### config.mk
export PLATFORM = asap7
export DESIGN_NAME = mod8_seq_monitor_flat
export DESIGN_NICKNAME = d
export VERILOG_FILES = /design/src/rtl/mod8_seq_monitor_if.sv /design/src/rtl/mod8_seq_monitor.sv /design/src/flat_wrapper.sv
export SDC_FILE = /design/constraint.sdc
export NUM_CORES = 1
export LEC_CHECK = 0
export BUFFER_PORTS_ARGS = -buffer_cell BUFx2_ASAP7_75t_R
export CORE_UTILIZATION = 35
export CORNER = TC
export CTS_CLUSTER_DIAMETER = 20
export DETAILED_ROUTE_END_ITERATION = 10
export GPL_ROUTABILITY_DRIVEN = 0
export MAX_ROUTING_LAYER = M5
export PLACE_DENSITY_LB_ADDON = 0.12
export REMOVE_ABC_BUFFERS = 1
export SLEW_MARGIN = 0
export SYNTH_ARGS = -nofsm -noshare
export SYNTH_HDL_FRONTEND = slang
export SYNTH_SLANG_ARGS = --single-unit
### constraint.sdc
# times in ps, capacitances in fF
create_clock -name clk -period 240 [get_ports clk]
set_clock_uncertainty 5 [all_clocks]
set_input_delay 48 -clock clk [delete_from_list [all_inputs] [get_ports clk]]
set_output_delay 48 -clock clk [all_outputs]
set_load 0.5 [all_outputs]
### src/rtl/mod8_seq_monitor_if.sv
// Bundle between a mod-8 counter source (master) and mod8_seq_monitor (slave).
// err_exp/err_got exist only when MOD8_MON_ERRCAP_EN is defined.
interface mod8_seq_monitor_if #(
    parameter int WRAP_W = 8,
    parameter int ERR_W  = 4
);
    logic [2:0]        count_in;
    logic              valid;
    logic              clr;
    logic              wrap_pulse;
    logic [WRAP_W-1:0] wrap_cnt;
    logic [ERR_W-1:0]  err_cnt;
    logic              fault;
    logic              locked;
`ifdef MOD8_MON_ERRCAP_EN
    logic [2:0]        err_exp;
    logic [2:0]        err_got;

    modport master (
        output count_in, valid, clr,
        input  wrap_pulse, wrap_cnt, err_cnt, fault, locked, err_exp, err_got
    );

    modport slave (
        input  count_in, valid, clr,
        output wrap_pulse, wrap_cnt, err_cnt, fault, locked, err_exp, err_got
    );
`else
    modport master (
        output count_in, valid, clr,
        input  wrap_pulse, wrap_cnt, err_cnt, fault, locked
    );

    modport slave (
        input  count_in, valid, clr,
        output wrap_pulse, wrap_cnt, err_cnt, fault, locked
    );
`endif
endinterface

### src/rtl/mod8_seq_monitor.sv
// Checks that qualified samples of a mod-8 count advance by one, counts wraps and errors.
// Optional error capture (err_exp/err_got) is enabled by defining MOD8_MON_ERRCAP_EN.
module mod8_seq_monitor #(
    parameter int WRAP_W     = 8,
    parameter int ERR_W      = 4,
    parameter int ERR_LIMIT  = 3,
    parameter int ALLOW_HOLD = 1
) (
    input  logic                clk,
    input  logic                rst,
    mod8_seq_monitor_if.slave   mon
);

    typedef enum logic [1:0] {
        ST_SYNC  = 2'd0,
        ST_TRACK = 2'd1,
        ST_FAULT = 2'd2
    } state_e;

    localparam logic [ERR_W:0] ERR_LIMIT_C = (ERR_W+1)'(ERR_LIMIT);

    function automatic logic [WRAP_W-1:0] wrap_sat_inc(input logic [WRAP_W-1:0] v);
        return (v == {WRAP_W{1'b1}}) ? v : v + WRAP_W'(1);
    endfunction

    function automatic logic [ERR_W-1:0] err_sat_inc(input logic [ERR_W-1:0] v);
        return (v == {ERR_W{1'b1}}) ? v : v + ERR_W'(1);
    endfunction

    state_e            state_q, state_d;
    logic [2:0]        prev_q, prev_d;
    logic [WRAP_W-1:0] wrap_cnt_q, wrap_cnt_d;
    logic [ERR_W-1:0]  err_cnt_q, err_cnt_d;
    logic              wrap_pulse_q, wrap_pulse_d;
    logic              fault_q, fault_d;
    logic              locked_q, locked_d;
`ifdef MOD8_MON_ERRCAP_EN
    logic [2:0]        err_exp_q, err_exp_d;
    logic [2:0]        err_got_q, err_got_d;
`endif

    logic [2:0]        exp_s;
    logic [ERR_W:0]    err_next_s;
    logic              is_adv_s;
    logic              is_hold_s;
    logic              err_reach_s;

    // Next-state, counter and output decode for the tracking FSM
    always_comb begin
        state_d      = state_q;
        prev_d       = prev_q;
        wrap_cnt_d   = wrap_cnt_q;
        err_cnt_d    = err_cnt_q;
        wrap_pulse_d = 1'b0;
`ifdef MOD8_MON_ERRCAP_EN
        err_exp_d    = err_exp_q;
        err_got_d    = err_got_q;
`endif
        exp_s        = prev_q + 3'd1;
        is_adv_s     = (mon.count_in == exp_s);
        is_hold_s    = (ALLOW_HOLD != 0) && (mon.count_in == prev_q);
        // Unsaturated next error count, so the limit test sees err_cnt+1 even at saturation
        err_next_s   = {1'b0, err_cnt_q} + (ERR_W+1)'(1);
        err_reach_s  = (err_next_s >= ERR_LIMIT_C);

        if (mon.clr) begin
            state_d    = ST_SYNC;
            prev_d     = 3'd0;
            wrap_cnt_d = '0;
            err_cnt_d  = '0;
`ifdef MOD8_MON_ERRCAP_EN
            err_exp_d  = 3'd0;
            err_got_d  = 3'd0;
`endif
        end else if (mon.valid) begin
            case (state_q)
                ST_SYNC: begin
                    prev_d  = mon.count_in;
                    state_d = ST_TRACK;
                end
                ST_TRACK: begin
                    prev_d = mon.count_in;
                    if (is_adv_s) begin
                        if (prev_q == 3'd7) begin
                            wrap_pulse_d = 1'b1;
                            wrap_cnt_d   = wrap_sat_inc(wrap_cnt_q);
                        end else begin
                            wrap_cnt_d   = wrap_cnt_q;
                        end
                    end else if (is_hold_s) begin
                        err_cnt_d = err_cnt_q;
                    end else begin
                        err_cnt_d = err_sat_inc(err_cnt_q);
`ifdef MOD8_MON_ERRCAP_EN
                        err_exp_d = exp_s;
                        err_got_d = mon.count_in;
`endif
                        if (err_reach_s) begin
                            state_d = ST_FAULT;
                        end else begin
                            state_d = ST_TRACK;
                        end
                    end
                end
                ST_FAULT: begin
                    state_d = ST_FAULT;
                end
                default: begin
                    state_d = ST_SYNC;
                    prev_d  = 3'd0;
                end
            endcase
        end else begin
            state_d = state_q;
        end

        locked_d = (state_d == ST_TRACK);
        fault_d  = (state_d == ST_FAULT);
    end

    // State, counters and registered outputs; reset is synchronous and overrides clr/valid
    always_ff @(posedge clk) begin
        if (!rst) begin
            state_q      <= ST_SYNC;
            prev_q       <= 3'd0;
            wrap_cnt_q   <= '0;
            err_cnt_q    <= '0;
            wrap_pulse_q <= 1'b0;
            fault_q      <= 1'b0;
            locked_q     <= 1'b0;
`ifdef MOD8_MON_ERRCAP_EN
            err_exp_q    <= 3'd0;
            err_got_q    <= 3'd0;
`endif
        end else begin
            state_q      <= state_d;
            prev_q       <= prev_d;
            wrap_cnt_q   <= wrap_cnt_d;
            err_cnt_q    <= err_cnt_d;
            wrap_pulse_q <= wrap_pulse_d;
            fault_q      <= fault_d;
            locked_q     <= locked_d;
`ifdef MOD8_MON_ERRCAP_EN
            err_exp_q    <= err_exp_d;
            err_got_q    <= err_got_d;
`endif
        end
    end

    assign mon.wrap_pulse = wrap_pulse_q;
    assign mon.wrap_cnt   = wrap_cnt_q;
    assign mon.err_cnt    = err_cnt_q;
    assign mon.fault      = fault_q;
    assign mon.locked     = locked_q;
`ifdef MOD8_MON_ERRCAP_EN
    assign mon.err_exp    = err_exp_q;
    assign mon.err_got    = err_got_q;
`endif

endmodule

### src/flat_wrapper.sv
// flat-port wrapper written by rule: the top's interface ports become plain ports
module mod8_seq_monitor_flat 
#(
    parameter int WRAP_W     = 8,
    parameter int ERR_W      = 4,
    parameter int ERR_LIMIT  = 3,
    parameter int ALLOW_HOLD = 1
)
  (clk, rst, mon_count_in, mon_valid, mon_clr, mon_wrap_pulse, mon_wrap_cnt, mon_err_cnt, mon_fault, mon_locked);
  mod8_seq_monitor_if #(.WRAP_W(WRAP_W), .ERR_W(ERR_W)) mon_i ();
  input  logic clk;
  input  logic rst;
  input wire logic [$bits(mon_i.count_in)-1:0] mon_count_in;
  input wire logic [$bits(mon_i.valid)-1:0] mon_valid;
  input wire logic [$bits(mon_i.clr)-1:0] mon_clr;
  output wire logic [$bits(mon_i.wrap_pulse)-1:0] mon_wrap_pulse;
  output wire logic [$bits(mon_i.wrap_cnt)-1:0] mon_wrap_cnt;
  output wire logic [$bits(mon_i.err_cnt)-1:0] mon_err_cnt;
  output wire logic [$bits(mon_i.fault)-1:0] mon_fault;
  output wire logic [$bits(mon_i.locked)-1:0] mon_locked;
  assign mon_i.count_in = mon_count_in;
  assign mon_i.valid = mon_valid;
  assign mon_i.clr = mon_clr;
  assign mon_wrap_pulse = mon_i.wrap_pulse;
  assign mon_wrap_cnt = mon_i.wrap_cnt;
  assign mon_err_cnt = mon_i.err_cnt;
  assign mon_fault = mon_i.fault;
  assign mon_locked = mon_i.locked;
  mod8_seq_monitor #(.WRAP_W(WRAP_W), .ERR_W(ERR_W), .ERR_LIMIT(ERR_LIMIT), .ALLOW_HOLD(ALLOW_HOLD)) u_core (.clk(clk), .rst(rst), .mon(mon_i));
endmodule
### asap7_excerpts/config.mk
# From asap7/config.mk (excerpt)
# A value set with ?= is a default, which the design's own settings replace.
export DONT_USE_CELLS          = *x1p*_ASAP7* *xp*_ASAP7*
export DONT_USE_CELLS          += SDF* ICG*
export IO_PLACER_H             ?= M4
export IO_PLACER_V             ?= M5
export PLACE_DENSITY ?= 0.60
export MIN_ROUTING_LAYER       ?= M2
export MIN_CLK_ROUTING_LAYER   ?= M4
export MAX_ROUTING_LAYER       ?= M7
### asap7_excerpts/tech.lef
# From asap7/lef/asap7_tech_1x_201209.lef (excerpt)
LAYER M2
  TYPE ROUTING ;
  DIRECTION HORIZONTAL ;
  WIDTH 0.018 ;
  PITCH 0.045 0.036 ;
END M2
LAYER M3
  TYPE ROUTING ;
  DIRECTION VERTICAL ;
  PITCH 0.036 ;
  WIDTH 0.018 ;
END M3
LAYER M4
  TYPE ROUTING ;
  DIRECTION HORIZONTAL ;
  PITCH 0.048 ;
  WIDTH 0.024 ;
END M4
LAYER M5
  TYPE ROUTING ;
  DIRECTION VERTICAL ;
  PITCH 0.048 ;
  WIDTH 0.024 ;
END M5
LAYER M6
  TYPE ROUTING ;
  DIRECTION HORIZONTAL ;
  PITCH 0.064 ;
  WIDTH 0.032 ;
END M6
LAYER M7
  TYPE ROUTING ;
  DIRECTION VERTICAL ;
  PITCH 0.064 ;
  WIDTH 0.032 ;
  TYPE ROUTING ;
  DIRECTION VERTICAL ;
END M7
# From asap7/lef/asap7sc7p5t_28_R_1x_220121a.lef (excerpt)
SITE asap7sc7p5t
  CLASS CORE ;
  SIZE 0.054 BY 0.270 ;
END asap7sc7p5t
### asap7_excerpts/setRC.tcl
# From asap7/setRC.tcl (excerpt)
# kohm/um and fF/um, for estimates until the routed wires are extracted.
set_layer_rc -layer M2 -resistance 4.62311E-02 -capacitance 1.84542E-01
set_layer_rc -layer M3 -resistance 3.63251E-02 -capacitance 1.53955E-01
set_layer_rc -layer M4 -resistance 2.03083E-02 -capacitance 1.89434E-01
set_layer_rc -layer M5 -resistance 1.93005E-02 -capacitance 1.71593E-01
set_layer_rc -layer M6 -resistance 1.18619E-02 -capacitance 1.76146E-01
set_layer_rc -layer M7 -resistance 1.25311E-02 -capacitance 1.47030E-01
set_wire_rc -signal -resistance 3.23151E-02 -capacitance 1.73323E-01
set_wire_rc -clock -resistance 5.13971E-02 -capacitance 1.44549E-01
### asap7_excerpts/cells.lib
/* An excerpt, not the whole library; the values are those that the flow read. It holds, for a
   selection of cell families, the type with the most instances after synthesis (run 1). It also
   covers part of the worst setup path after synthesis (run 1). Some of that path's arcs have their
   delay table, with only the index points near the path's slews and loads. Of an arc's conditions,
   only those that set its delay on the path are kept. Units and nominal conditions, the same in
   each file, are given once. Everything else is left out. */
/* asap7/lib/NLDM/asap7sc7p5t_AO_RVT_TT_nldm_211120.lib.gz */
library (asap7sc7p5t_AO_RVT_TT_nldm_211120) {
  delay_model : table_lookup;
  capacitive_load_unit (1,ff);
  leakage_power_unit : "1pW";
  time_unit : "1ps";
  voltage_unit : "1V";
  nom_temperature : 25;
  nom_voltage : 0.7;
  operating_conditions (PVT_0P7V_25C) {
    process : 1;
    temperature : 25;
    voltage : 0.7;
  }
  lu_table_template (delay_template_7x7_x1) {
    variable_1 : input_net_transition;
    variable_2 : total_output_net_capacitance;
  }
  cell (AOI21x1_ASAP7_75t_R) {
    area : 0.11664;
    leakage_power () {
      value : 126.959;
    }
    pin (Y) {
      direction : output;
      function : "(!A1 * !B) + (!A2 * !B)";
      max_capacitance : 23.04;
      timing () {
        related_pin : "A2";
        timing_sense : negative_unate;
        timing_type : combinational;
        cell_rise (delay_template_7x7_x1) {
          index_1 ("5, 10, 20, 40");
          index_2 ("0.36, 0.72");
          values ( \
            "8.81627, 10.2534", \
            "10.205, 11.6247", \
            "12.4691, 14.1163", \
            "15.6743, 17.6764" \
          );
        }
      }
    }
    pin (A1) {
      direction : input;
      capacitance : 1.11252;
    }
    pin (A2) {
      direction : input;
      capacitance : 0.963289;
    }
    pin (B) {
      direction : input;
      capacitance : 1.13437;
    }
  }
}
/* asap7/lib/NLDM/asap7sc7p5t_INVBUF_RVT_TT_nldm_220122.lib.gz */
library (asap7sc7p5t_INVBUF_RVT_TT_nldm_211120) {
  cell (INVx1_ASAP7_75t_R) {
    area : 0.04374;
    leakage_power () {
      value : 51.1588;
    }
    pin (Y) {
      direction : output;
      function : "!A";
      max_capacitance : 46.08;
    }
    pin (A) {
      direction : input;
      capacitance : 0.619928;
    }
  }
}
/* asap7/lib/NLDM/asap7sc7p5t_OA_RVT_TT_nldm_211120.lib.gz */
library (asap7sc7p5t_OA_RVT_TT_nldm_211120) {
  lu_table_template (delay_template_7x7_x1) {
    variable_1 : input_net_transition;
    variable_2 : total_output_net_capacitance;
  }
  cell (OA211x2_ASAP7_75t_R) {
    area : 0.11664;
    pin (Y) {
      direction : output;
      function : "(A1 * B * C) + (A2 * B * C)";
      max_capacitance : 92.16;
      timing () {
        related_pin : "C";
        timing_sense : positive_unate;
        timing_type : combinational;
        when : "(A1 * A2 * B)";
        cell_fall (delay_template_7x7_x1) {
          index_1 ("10, 20, 40");
          index_2 ("1.44, 2.88, 5.76");
          values ( \
            "38.6479, 42.7264, 49.1665", \
            "42.104, 46.1781, 52.5883", \
            "49.774, 53.8421, 60.2916" \
          );
        }
      }
    }
    pin (A1) {
      direction : input;
      capacitance : 0.488092;
    }
    pin (A2) {
      direction : input;
      capacitance : 0.516908;
    }
    pin (B) {
      direction : input;
      capacitance : 0.393812;
    }
    pin (C) {
      direction : input;
      capacitance : 0.404454;
    }
  }
}
/* asap7/lib/NLDM/asap7sc7p5t_SEQ_RVT_TT_nldm_220123.lib */
library (asap7sc7p5t_SEQ_RVT_TT_nldm_220123) {
  lu_table_template (delay_template_7x7) {
    variable_1 : input_net_transition;
    variable_2 : total_output_net_capacitance;
  }
  cell (DFFHQNx1_ASAP7_75t_R) {
    area : 0.2916;
    leakage_power () {
      value : 229.737;
    }
    pin (QN) {
      direction : output;
      function : "IQN";
      max_capacitance : 46.08;
      timing () {
        related_pin : "CLK";
        timing_sense : non_unate;
        timing_type : rising_edge;
        cell_fall (delay_template_7x7) {
          index_1 ("5, 10");
          index_2 ("2.88, 5.76");
          values ( \
            "58.9449, 71.3712", \
            "60.6831, 73.1098" \
          );
        }
      }
    }
    pin (CLK) {
      direction : input;
      capacitance : 0.474736;
    }
    pin (D) {
      direction : input;
      capacitance : 0.558822;
    }
    ff (IQN,IQNN) {
      clocked_on : "CLK";
      next_state : "!D";
    }
  }
}
/* asap7/lib/NLDM/asap7sc7p5t_SIMPLE_RVT_TT_nldm_211120.lib.gz */
library (asap7sc7p5t_SIMPLE_RVT_TT_nldm_211120) {
  lu_table_template (delay_template_7x7_x1) {
    variable_1 : input_net_transition;
    variable_2 : total_output_net_capacitance;
  }
  cell (OR3x1_ASAP7_75t_R) {
    area : 0.08748;
    leakage_power () {
      value : 98.7865;
    }
    pin (Y) {
      direction : output;
      function : "(A) + (B) + (C)";
      max_capacitance : 46.08;
    }
    pin (A) {
      direction : input;
      capacitance : 0.591509;
    }
    pin (B) {
      direction : input;
      capacitance : 0.553062;
    }
    pin (C) {
      direction : input;
      capacitance : 0.553348;
    }
  }
  cell (OR5x1_ASAP7_75t_R) {
    area : 0.11664;
    pin (Y) {
      direction : output;
      function : "(A) + (B) + (C) + (D) + (E)";
      max_capacitance : 46.08;
      timing () {
        related_pin : "E";
        timing_sense : positive_unate;
        timing_type : combinational;
        cell_fall (delay_template_7x7_x1) {
          index_1 ("5, 10, 20");
          index_2 ("2.88, 5.76");
          values ( \
            "57.2298, 69.0952", \
            "58.3369, 70.1981", \
            "60.2208, 72.0801" \
          );
        }
      }
    }
    pin (A) {
      direction : input;
      capacitance : 0.516661;
    }
    pin (B) {
      direction : input;
      capacitance : 0.469667;
    }
    pin (C) {
      direction : input;
      capacitance : 0.468006;
    }
    pin (D) {
      direction : input;
      capacitance : 0.468636;
    }
    pin (E) {
      direction : input;
      capacitance : 0.505944;
    }
  }
  cell (XOR2x2_ASAP7_75t_R) {
    area : 0.16038;
    pin (Y) {
      direction : output;
      function : "(A * !B) + (!A * B)";
      max_capacitance : 92.16;
      timing () {
        related_pin : "A";
        timing_sense : positive_unate;
        timing_type : combinational;
        when : "!B";
        cell_fall (delay_template_7x7_x1) {
          index_1 ("10, 20, 40");
          index_2 ("1.44, 2.88");
          values ( \
            "27.5639, 31.1877", \
            "30.7629, 34.3756", \
            "37.2892, 40.904" \
          );
        }
      }
    }
    pin (A) {
      direction : input;
      capacitance : 0.920837;
    }
    pin (B) {
      direction : input;
      capacitance : 0.972031;
    }
  }
}
Use of the excerpt's cells after synthesis (run 1):

Cells by type
* INVx1: count 24, total area 1.050 um^2
* DFFHQNx1: count 20, total area 5.832 um^2
* OR3x1: count 12, total area 1.050 um^2
* AOI21x1: count 6, total area 0.700 um^2
* OA211x2: count 4, total area 0.467 um^2
* OR5x1: count 3, total area 0.350 um^2
* XOR2x2: count 2, total area 0.321 um^2
* types not in the excerpt (17): count 59, total area 6.167 um^2
* total: count 130, total area 15.936 um^2

Slew, load and delay along the worst setup path after synthesis (run 1):

Ideal clock, no wire load.

* path kind: flip-flop to flip-flop
* launch clock arrival: 0.0 ps

Arc by arc
* DFFHQNx1: timing arc CLK to QN, edges rise to fall, input slew 0.0 ps, fanout 5, load 3.56 fF, arc delay 60.1 ps
* XOR2x2: timing arc A to Y, edges fall to fall, input slew 39.3 ps, fanout 2, load 0.95 fF, arc delay 35.8 ps
* OA211x2: timing arc C to Y, edges fall to fall, input slew 10.7 ps, fanout 3, load 2.29 fF, arc delay 41.3 ps
* OR5x1: timing arc E to Y, edges fall to fall, input slew 18.5 ps, fanout 6, load 4.10 fF, arc delay 65.0 ps
* OR3x1: timing arc C to Y, edges fall to fall, input slew 39.5 ps, fanout 1, load 0.96 fF, arc delay 36.0 ps
* AOI21x1: timing arc A2 to Y, edges fall to rise, input slew 14.2 ps, fanout 1, load 0.56 fF, arc delay 12.0 ps

* arrival: 250.2 ps
* data required time: 214.5 ps
* setup slack: -35.7 ps

==> results by group, run 1 <==
GRT
  • M4 Resource Use GR: between 1.5 and 2%
  • GR Util All Layers: 6.78%
  • Most Crowded Layer GR: M2
  • M2 Track Usage GR: 11.2%
  • M3 Usage GRT: 10.5%
  • Vias in the first global route: 1298
  • Largest net degree at the start of global routing: 12
  • First-pass GRT wire length: 522 um
  • Grt total ovfl: 0

Synth
  • Avg Cell Area, Syn: between 0.1 and 0.15 um2
  • Mapped Area: 15.9 um2
  • Mapped Cells: 130
  • Most frequent cells after synthesis: INVx1 (24), DFFHQNx1 (20), OR3x1 (12), OR4x1 (7)
  • Post-synthesis async set-or-reset flop share: 0%
  • Synth Register Bits: 20
  • Post-synthesis cell type count: 24
  • Count leader, synth: INVx1
  • Area share of the largest cell type after synthesis: 36.6%
  • Register area share after synthesis: 36.6%
  • Ys Warns: 1
  • Post-synth top flop: DFFHQNx1
  • Top post-synthesis cells by area: DFFHQNx1 (37%), INVx1 (6.6%), OR3x1 (6.6%)
  • Largest area contributor in the netlist: DFFHQNx1

Route
  • Via/cell ratio: 5.74
  • Initial DRC count: 20
  • Drc violations: 0
  • Routed len/inst: between 1 and 1.5 um
  • Final antenna-violating net count: 0
  • 1st-pass router iterations: 4
  • Via count: approximately 1300
  • Total Wirelength: around 310 um

Cells and area
  • Fillers: 217
  • NumNets Final: 194
  • Final core occ: between 50 and 60%
  • Post-Layout Cell Count: ~230
  • Number of diodes: 0
  • Layout area overhead: 40.9%
  • Fraction of final layout cells sized beyond drive strength 1: 43.5%

CTS
  • Num CTS Buffers: 3
  • Root Driver: BUFx2
  • CTS tree: done
  • CTS Buffer Depth: 2
  • Clock sink count: 20
  • CTS HTree Levels: 1
  • Worst skew pair latency: 47 ps
  • Clock-pin slew on the worst setup and hold paths: 36 ps

STA
  • Worst Max-Slew Pin Slew: about 67 ps
  • Fin crit period: 275 ps
  • Final setup fails: 17
  • RSZ-0062 raised after global routing: yes
  • Slew Viols, Final: 0
  • Final Cycle Share: 115%
  • Worst slew margin: slightly below 80%
  • Fmax: 3640 MHz
  • Final WS setup: -34.9 ps
  • Endpoints failing hold: 0

Floorplanning
  • Total Die Area: 76.5 um2
  • Initial Util: between 30 and 40%
  • I/O pin count: 22
  • CORE AREA: 43.4 um2
  • Row count: 24
  • Vert. Die Dim: approximately 8.7 um
  • Die Width: 8.75 um

Critical path
  • Worst Path Required: 272 ps
  • Setup CP Type: reg -> reg
  • Largest stage delay, worst path: 66 ps
  • Setup crit end kind: flop
  • Startpoint types: flop
  • Crit Path Max Fanout: 6
  • Critical-path cell list: XOR2x2 -> OA211x2 -> OR5x1 -> OR3x1 -> AOI21x1
  • WP data arrival: just over 300 ps
  • Crit path max-delay cell type: OR5x1

Pwr
  • Static leakage: 23.3 nW
  • Power density cells: 7900 nW/um2
  • Worst VDD drop: 0.00177 V

Place
  • Port Buffers: 21
  • Post-DP HPWL: approximately 240 um
  • DP Cell Count: 225

Worst hold path
  • Worst min path class: in -> reg

Outcome
  • Failing checks: negative setup slack
  • Outcome: finished, violations left

Job
  • MaxCap Viol Count: 0
==> placed cells by master (no fill, tap or decap), types with 5 or more instances in the layout <==
cell type  count
BUFx3         29
BUFx6f         6
INVx1         24
OR4x1          7
NAND2x1        6
AND3x1         5
BUFx2         24
OR2x2          5
OR3x1         12
AOI21x1        6
OAI21x1        6
DFFHQNx1      20
==> metal layers <==
metal | routed length (um) | part of all wire [%]
M2 | 123 | 39
M3 | 153 | 49
M4 | 24 | 7.6
M5 | 12 | 3.8
M6 | 0 | 0
M7 | 0 | 0
==> worst max-delay path, delay by kind of cell (launching register included) <==
family / cells / cell delay (ps)
AOI/OAI and AO/OA: 2 / 52
xor gates and xnor gates: 1 / 38
DFF: 1 / 63
and+or+nand+nor: 2 / 104
==> final timing paths <==
| check | from | endpoint | slack, ps | cells after the start |
|---|---|---|---|---|
| setup / recovery | u_core.prev_q[2]$_SDFFE_PP0P_ | u_core.mon.err_cnt[3]$_SDFFE_PP0P_ | -35 | 5 |
| hold / removal | mon_count_in[2] | u_core.prev_q[2]$_SDFFE_PP0P_ | 33 | 3 |
| setup reg to reg | u_core.prev_q[2]$_SDFFE_PP0P_ | u_core.mon.err_cnt[3]$_SDFFE_PP0P_ | -35 | 5 |
| hold reg to reg | u_core.mon.err_cnt[3]$_SDFFE_PP0P_ | u_core.mon.err_cnt[3]$_SDFFE_PP0P_ | 51 | 1 |
==> report_power, final <==
part / switching [mW] / internal [mW] / leakage [nW] / total [mW]
registers: 0.000838 / 0.0988 / 4.39 / 0.0996
logic: 0.0117 / 0.0135 / 18.5 / 0.0252
clock network: 0.0321 / 0.0205 / 0.341 / 0.0526
total: 0.0446 / 0.133 / 23.3 / 0.177
==> kinds of logic (layout without fill, tap and decap cells) <==
group	count (synthesis)	in the layout	synth area share, %
AOI/OAI and AO/OA	25	25	18.4
and+or+nand+nor	55	55	34.5
buffers and inverters	28	84	8.51
xor gates and xnor gates	2	2	2.01
DFF	20	20	36.6
==> cell type report <==
type / count / area, um2 / share of cell area [%]
Clock buffer: 4 / 0.335 / 1.49
Inverter: 24 / 1.05 / 4.68
Multi-Input combinational cell: 82 / 8.89 / 39.6
Sequential cell: 20 / 5.83 / 26.0
Tap cell: 48 / 1.40 / 6.23
Timing Repair Buffer: 56 / 4.94 / 22.0
==> sequential cells by signal, summed over array words and instances, names as in the netlist <==
signal / flops
u_core.state_q: 2
u_core.prev_q: 3
u_core.mon.wrap_pulse: 1
u_core.mon.err_cnt: 4
u_core.mon.locked: 1
u_core.mon.fault: 1
u_core.mon.wrap_cnt: 8
==> repair_timing <==
action,in CTS,in global routing
hold buffers,0,0
setup buffers,4,1
pin swaps,27,9
cloned,1,0
endpoints found under the setup margin,16,17
gates resized for setup,4,5
==> through the flow <==
stage               area [um2]  hold slack [ps]  setup TNS [ps]  power (mW)  setup slack [ps]
finish                    22.5             33.1            -320       0.177             -34.9
floorplan                 15.6             50.1            -380       0.116             -35.8
global placement          21.3             52.1            -454       0.126             -37.9
CTS                       22.2             31.2            -329       0.177             -35.4
detailed placement        21.3             52.2            -463       0.127             -39.9
global route              22.5             30.8            -437       0.182             -41.9
Note: power is estimated with default switching activity, not from simulation.
==> run 2, diff against run 1 <==
--- a/config.mk
+++ b/config.mk
@@ -12,7 +12,6 @@
 export DETAILED_ROUTE_END_ITERATION = 10
 export GPL_ROUTABILITY_DRIVEN = 0
 export MAX_ROUTING_LAYER = M5
-export PLACE_DENSITY_LB_ADDON = 0.12
 export REMOVE_ABC_BUFFERS = 1
 export SLEW_MARGIN = 0
 export SYNTH_ARGS = -nofsm -noshare
==> constraint.sdc (replaced) <==
# times in ps, capacitances in fF
create_clock -name clk -period 230 [get_ports clk]
set_clock_uncertainty 5 [all_clocks]
set_input_delay 46 -clock clk [delete_from_list [all_inputs] [get_ports clk]]
set_output_delay 46 -clock clk [all_outputs]
set_load 0.5 [all_outputs]
==> run 2 against run 1 <==
  * The run still ends with negative setup slack unresolved
  * Sequential power grew 4%
  * Hold slack lost 1.4 ps
  * Clock-buffer cell count is the same
  * Clock power grew 2%
  * Critical path depth is the same
  * Highest routed layer unchanged
==> results by group, run 2 (synthesized netlist as in run 1, its figures left out) <==
Route
  • DR WL M4: 11 um (was 24 um)
  • 1st-pass router iterations: 2 (was 4)
  • M3 WL: 157 um (was 153 um)
  • Initial DRC count: 4 (was 20)
  • Routed len/inst: 1.33 um (was 1.34 um)
  • M2 WL: 120 um (was 123 um)
  • Via/cell ratio: 5.55 (was 5.74)
  • Final antenna-violating net count: 0 (unchanged)
  • Via count: 1259 (was 1342)
  • Total Wirelength: 301 um (was 314 um)
  • Drc violations: 0 (unchanged)

CTS
  • CTS HTree Levels: 1 (unchanged)
  • Clock sink count: 20 (unchanged)
  • CTS Buffer Depth: 2 (unchanged)
  • Clock-pin slew on the worst setup and hold paths: 35 ps (was 36 ps)
  • Root Driver: BUFx2 (unchanged)
  • Num CTS Buffers: 3 (unchanged)
  • Worst skew pair latency: 46 ps (was 47 ps)
  • Hold-fix buffers, CTS: 0 (unchanged)
  • CTS tree: done (unchanged)

Cells and area
  • Final instance area: 21.5 um2 (was 22.5 um2)
  • Layout area overhead: 35.1% (was 40.9%)
  • Number of diodes: 0 (unchanged)
  • Post-Layout Cell Count: 227 (was 234)
  • Max reg flops: 8 (unchanged)
  • Fraction of final layout cells sized beyond drive strength 1: 40.8% (was 43.5%)
  • Final core occ: 49.6% (was 51.7%)
  • Most common cell after layout, fill and taps aside: BUFx3 (unchanged)
  • NumNets Final: 187 (was 194)
  • Commonest cells after routing, fill and taps aside: BUFx3 (25), INVx1 (24), BUFx2 (24), DFFHQNx1 (19), OR3x1 (12) (was BUFx3 (29), INVx1 (24), BUFx2 (24), DFFHQNx1 (20), OR3x1 (12))

Critical path
  • Startpoint types: flop (unchanged)
  • Crit Path Max Fanout: 6 (unchanged)
  • Worst reg2reg path endpoint: u_core.mon.err_cnt[3]$_SDFFE_PP0P_ (unchanged)
  • Setup crit end kind: flop (unchanged)
  • R2R cell count: 5 (unchanged)
  • WP data arrival: 302 ps (was 307 ps)
  • Reg2Reg Setup Slack: -45 ps (was -35 ps)
  • Reg-to-reg startpoint: u_core.prev_q[2]$_SDFFE_PP0P_ (unchanged)
  • Setup CP Type: reg -> reg (unchanged)
  • Worst Path Required: 257 ps (was 272 ps)

GRT
  • First-pass GRT wire length: 515 um (was 522 um)
  • Largest net degree at the start of global routing: 12 (unchanged)
  • GR Util All Layers: 6.68% (was 6.78%)
  • Grt total ovfl: 0 (unchanged)
  • Vias in the first global route: 1290 (was 1298)

STA
  • Worst slew margin: 75.3% (was 79.1%)
  • Min Hold Slack: 31.7 ps (was 33.1 ps)
  • Endpoints failing hold: 0 (unchanged)
  • Fmax: 3640 MHz (about the same)
  • RSZ-0062 raised after global routing: yes (unchanged)
  • Final Cycle Share: 119% (was 115%)
  • Final WS setup: -44.6 ps (was -34.9 ps)
  • Final setup fails: 17 (unchanged)
  • Worst Max-Slew Pin Slew: 79.0 ps (was 66.7 ps)
  • Fin crit period: 275 ps (about the same)
  • Slew Viols, Final: 0 (unchanged)

Worst hold path
  • Hold Path End: u_core.prev_q[2]$_SDFFE_PP0P_ (unchanged)
  • Worst min path class: in -> reg (unchanged)
  • Min-Delay Path Depth: 3 (unchanged)
  • Min-Delay Startpoint: mon_count_in[2] (unchanged)

Floorplanning
  • CORE AREA: 43.4 um2 (unchanged)
  • Total Die Area: 76.5 um2 (unchanged)
  • I/O pin count: 22 (unchanged)
  • Die Width: 8.75 um (unchanged)
  • Initial Util: 36.7% (unchanged)
  • Row count: 24 (unchanged)
  • Vert. Die Dim: 8.75 um (unchanged)

Pwr
  • Power Total: 0.182 mW (was 0.177 mW)
  • Power density cells: 8450 nW/um2 (was 7900 nW/um2)
  • Worst VDD drop: 0.00186 V (was 0.00177 V)
  • Static leakage: 21.2 nW (was 23.3 nW)

Job
  • MaxCap Viol Count: 0 (unchanged)

Place
  • DP Cell Count: 219 (was 225)
  • DP Area: 20.8 um2 (was 21.3 um2)
  • Post-DP HPWL: 249 um (was 243 um)
  • Port Buffers: 21 (unchanged)

Outcome
  • Failing checks: negative setup slack (unchanged)
  • Outcome: finished, violations left (unchanged)
-- run 2: cell types whose count changed in the layout (fill, tap and decap cells not counted), sizes merged --
cell / before / now
BUF: 60 / 53
-- run 2: where the power goes --
part	switching (mW)	internal (mW)	total, mW	leakage (nW)
clock	0.0320	0.0214	0.0535	0.341
sequential	0.000823	0.103	0.104	4.45
combinational	0.0118	0.0127	0.0245	16.4
total	0.0447	0.137	0.182	21.2
-- run 2: routing by layer --
metal | vias up | part of all wire [%] | GRT usage [%]
M6 | 0 | 0 | -
M4 | 14 | 3.7 | 1.13
M2 | 657 | 40 | 10.4
M7 | - | 0 | -
M1 | 550 | - | -
M5 | 0 | 3.7 | 2.24
M3 | 38 | 52 | 11.0
-- run 2: worst max path at each step --
stage / from / end / cells past startpoint
2_1_floorplan: u_core.prev_q[1]$_SDFFE_PP0P_ / u_core.mon.err_cnt[3]$_SDFFE_PP0P_ / 5
3_3_place_gp: mon_count_in[2] / u_core.mon.err_cnt[3]$_SDFFE_PP0P_ / 6
3_5_place_dp: mon_count_in[2] / u_core.mon.err_cnt[3]$_SDFFE_PP0P_ / 6
4_1_cts: u_core.prev_q[2]$_SDFFE_PP0P_ / u_core.mon.err_cnt[3]$_SDFFE_PP0P_ / 5
5_1_grt: u_core.prev_q[1]$_SDFFE_PP0P_ / u_core.mon.err_cnt[3]$_SDFFE_PP0P_ / 5
6_report: u_core.prev_q[2]$_SDFFE_PP0P_ / u_core.mon.err_cnt[3]$_SDFFE_PP0P_ / 5
-- run 2: area by class of cell --
cell class	count	area (um2)
fill	240	21.9
sequential	20	5.85
inverter	24	1.05
tap	48	1.40
timing repair buffer	49	4.16
multi-input combinational	82	8.75
clock buffer	4	0.335
-- run 2: what timing repair did --
item / in CTS / in global routing
cloned: 1 / 0
setup buffers: 3 / 0
resized for setup: 2 / 1
endpoints found under the setup margin: 17 / 17
pin swaps: 20 / 12
-- run 2: through the flow --
stage,worst slack [ps],setup TNS [ps]
final,-44.6,-503
after global routing,-52.9,-629
after CTS,-43.9,-568
after detailed placement,-49.5,-552
after global placement,-46.4,-518
after floorplan,-45.8,-530
-- run 2: critical path, cell delays in order, from the launching register on --
cell and delay (ps):
DFFHQNx1 62, XOR2x2 37, OA211x2 39, OR5x1 66
OR3x1 38, AOI21x1 12
==> run 3, diff against run 2 <==
--- a/config.mk
+++ b/config.mk
@@ -8,6 +8,7 @@
 export BUFFER_PORTS_ARGS = -buffer_cell BUFx2_ASAP7_75t_R
 export CORE_UTILIZATION = 35
 export CORNER = TC
+export CTS_BUF_LIST = BUFx4_ASAP7_75t_R BUFx8_ASAP7_75t_R BUFx16f_ASAP7_75t_R
 export CTS_CLUSTER_DIAMETER = 20
 export DETAILED_ROUTE_END_ITERATION = 10
 export GPL_ROUTABILITY_DRIVEN = 0
==> constraint.sdc (replaced) <==
# times in ps, capacitances in fF
create_clock -name clk -period 347 [get_ports clk]
set_clock_uncertainty 5 [all_clocks]
set_input_delay 69.4 -clock clk [delete_from_list [all_inputs] [get_ports clk]]
set_output_delay 69.4 -clock clk [all_outputs]
set_load 0.5 [all_outputs]
==> run 3 against run 2 <==
  * The run now ends clean
  * Die area is the same
  * Hold slack gained 19 ps
  * Total power shrank 34%
  * Register-to-register slack better by 100 ps
  * Global-route usage down 0.79 points
  * Wire length is 13% lower
  * Critical path depth is the same
  * Maximum frequency decreased by 4.2%
  * Non-clock buffer count shrank 28
  * Critical endpoint is now u_core.mon.wrap_cnt[4]$_SDFFE_PP0P_
  * Largest power group unchanged
  * Highest routed layer unchanged
==> results by group, run 3 (synthesized netlist as in run 1, its figures left out) <==
Critical path
  • Setup crit end kind: flop (unchanged)
  • Worst Path Required: 382 ps (was 257 ps)
  • Setup CP Type: reg -> reg (unchanged)
  • Reg2Reg Setup Slack: 60 ps (was -45 ps)
  • Startpoint types: flop (unchanged)
  • Crit Path Max Fanout: 13 (was 6)
  • WP data arrival: 321 ps (was 302 ps)

Place
  • Port Buffers: 21 (unchanged)
  • Post-DP HPWL: 213 um (was 249 um)
  • DP Worst Slack: 36.0 ps (was -49.5 ps)

STA
  • Slew Viols, Final: 0 (unchanged)
  • Worst slew margin: 66.0% (was 75.3%)
  • RSZ-0062 raised after global routing: no (was yes)
  • TNS Setup: 0 ps (was -503 ps)
  • Final Cycle Share: 82.6% (was 119%)
  • Final setup fails: 0 (was 17)
  • Endpoints failing hold: 0 (unchanged)
  • Worst Max-Slew Pin Slew: 109 ps (was 79.0 ps)
  • Fmax: 3490 MHz (was 3640 MHz)
  • Final WS setup: 60.2 ps (was -44.6 ps)
  • Fin crit period: 287 ps (was 275 ps)

GRT
  • First-pass GRT wire length: 454 um (was 515 um)
  • Vias in the first global route: 1100 (was 1290)
  • Largest net degree at the start of global routing: 14 (was 12)
  • GR Util All Layers: 5.88% (was 6.68%)
  • Grt total ovfl: 0 (unchanged)

Route
  • Total Wirelength: 263 um (was 301 um)
  • Drc violations: 0 (unchanged)
  • M2 WL: 116 um (was 120 um)
  • Via count: 1158 (was 1259)
  • Initial DRC count: 17 (was 4)
  • Routed len/inst: 1.32 um (was 1.33 um)
  • 1st-pass router iterations: 2 (unchanged)
  • Final antenna-violating net count: 0 (unchanged)
  • DR WL M4: 11 um (unchanged)
  • Via/cell ratio: 5.82 (was 5.55)
  • M3 WL: 125 um (was 157 um)

CTS
  • # resized after CTS: 0 (was 2)
  • Num CTS Buffers: 3 (unchanged)
  • CTS tree: done (unchanged)
  • Clock sink count: 20 (unchanged)
  • Setup bufs post-CTS: 0 (was 3)
  • Hold-fix buffers, CTS: 0 (unchanged)
  • CTS Buffer Depth: 2 (unchanged)
  • Root Driver: BUFx4 (was BUFx2)
  • Worst skew pair latency: 53 ps (was 46 ps)
  • CTS HTree Levels: 1 (unchanged)
  • Clock-pin slew on the worst setup and hold paths: 22 ps (was 35 ps)

Cells and area
  • Fraction of final layout cells sized beyond drive strength 1: 29.1% (was 40.8%)
  • Number of diodes: 0 (unchanged)
  • Fillers: 232 (was 240)
  • Most common cell after layout, fill and taps aside: INVx1 (was BUFx3)
  • NumNets Final: 159 (was 187)
  • Commonest cells after routing, fill and taps aside: INVx1 (24), BUFx2 (21), DFFHQNx1 (20), OR3x1 (12), OR4x1 (7) (was BUFx3 (25), INVx1 (24), BUFx2 (24), DFFHQNx1 (19), OR3x1 (12))
  • Sequential cell area: 5.83 um2 (was 5.85 um2)
  • Multi-input logic area: 8.75 um2 (unchanged)
  • Layout area overhead: 18.8% (was 35.1%)
  • Max reg flops: 8 (unchanged)

Floorplanning
  • Row count: 24 (unchanged)
  • I/O pin count: 22 (unchanged)
  • Vert. Die Dim: 8.75 um (unchanged)
  • CORE AREA: 43.4 um2 (unchanged)
  • Total Die Area: 76.5 um2 (unchanged)
  • Initial Util: 36.7% (unchanged)
  • Die Width: 8.75 um (unchanged)

Pwr
  • Worst VDD drop: 0.00145 V (was 0.00186 V)
  • Power density cells: 6340 nW/um2 (was 8450 nW/um2)
  • Static leakage: 16.0 nW (was 21.2 nW)

Outcome
  • Outcome: finished clean (was finished, violations left)

Worst hold path
  • Worst min path class: in -> reg (unchanged)

Job
  • MaxCap Viol Count: 0 (unchanged)
==> run 3: cell count changes in the layout (fill, tap and decap cells not counted) <==
cell | before | now
BUFx4f | 1 | 0
DFFHQNx2 | 1 | 0
BUFx6f | 3 | 0
DFFHQNx1 | 19 | 20
BUFx4 | 0 | 3
BUFx2 | 24 | 21
INVx3 | 0 | 1
BUFx3 | 25 | 0
==> run 3: layout make-up <==
cell class                 count  share of cell area [%]
multi-input combinational     82                    46.2
sequential                    20                    30.8
timing repair buffer          21                    8.08
tap                           48                    7.39
inverter                      24                    5.54
clock buffer                   3                    1.62
clock inverter                 1                   0.385
==> run 3: where the power goes <==
group	leakage (nW)	total [mW]	internal (mW)	switching, mW
clock network	0.435	0.0395	0.0169	0.0225
logic	11.1	0.0111	0.00479	0.00630
registers	4.39	0.0695	0.0685	0.000947
total	16.0	0.120	0.0902	0.0298
==> run 3: worst max-delay path: stages, from the launching register on <==
cell and delay (ps):
DFFHQNx1 62, XOR2x2 45, AND5x2 50, NOR3x1 51
OR3x1 46, AOI211x1 15
==> run 3: per-layer routing <==
layer / track usage, % / share of wire (%) / vias up
M1: - / - / 494
M2: 10.1 / 44 / 606
M3: 8.79 / 48 / 44
M4: 1.07 / 4.2 / 14
M5: 2.08 / 3.4 / 0
M6: - / 0 / 0
M7: - / 0 / -
==> run 3: final timing paths <==
check,depth (start not counted),start,end
worst max-delay path,5,u_core.prev_q[2]$_SDFFE_PP0P_,u_core.mon.wrap_cnt[4]$_SDFFE_PP0P_
worst min-delay path,3,mon_valid,u_core.state_q[1]$_SDFF_PN0_
worst max register to register,5,u_core.prev_q[2]$_SDFFE_PP0P_,u_core.mon.wrap_cnt[4]$_SDFFE_PP0P_
worst min register to register,1,u_core.mon.err_cnt[3]$_SDFFE_PP0P_,u_core.mon.err_cnt[3]$_SDFFE_PP0P_
==> run 3: stage by stage <==
stage                     power (mW)  area (um2)  hold slack (ps)  utilization, %  cells
after floorplan               0.0805        15.6             50.1               -    126
after global placement        0.0834        18.6             52.4            42.8    195
after detailed placement      0.0835        18.6             52.8            42.8    195
after CTS                      0.120        18.9             49.5            43.6    199
after global routing           0.123        18.9             50.4            43.6    199
final                          0.120        18.9             50.2            43.6    199
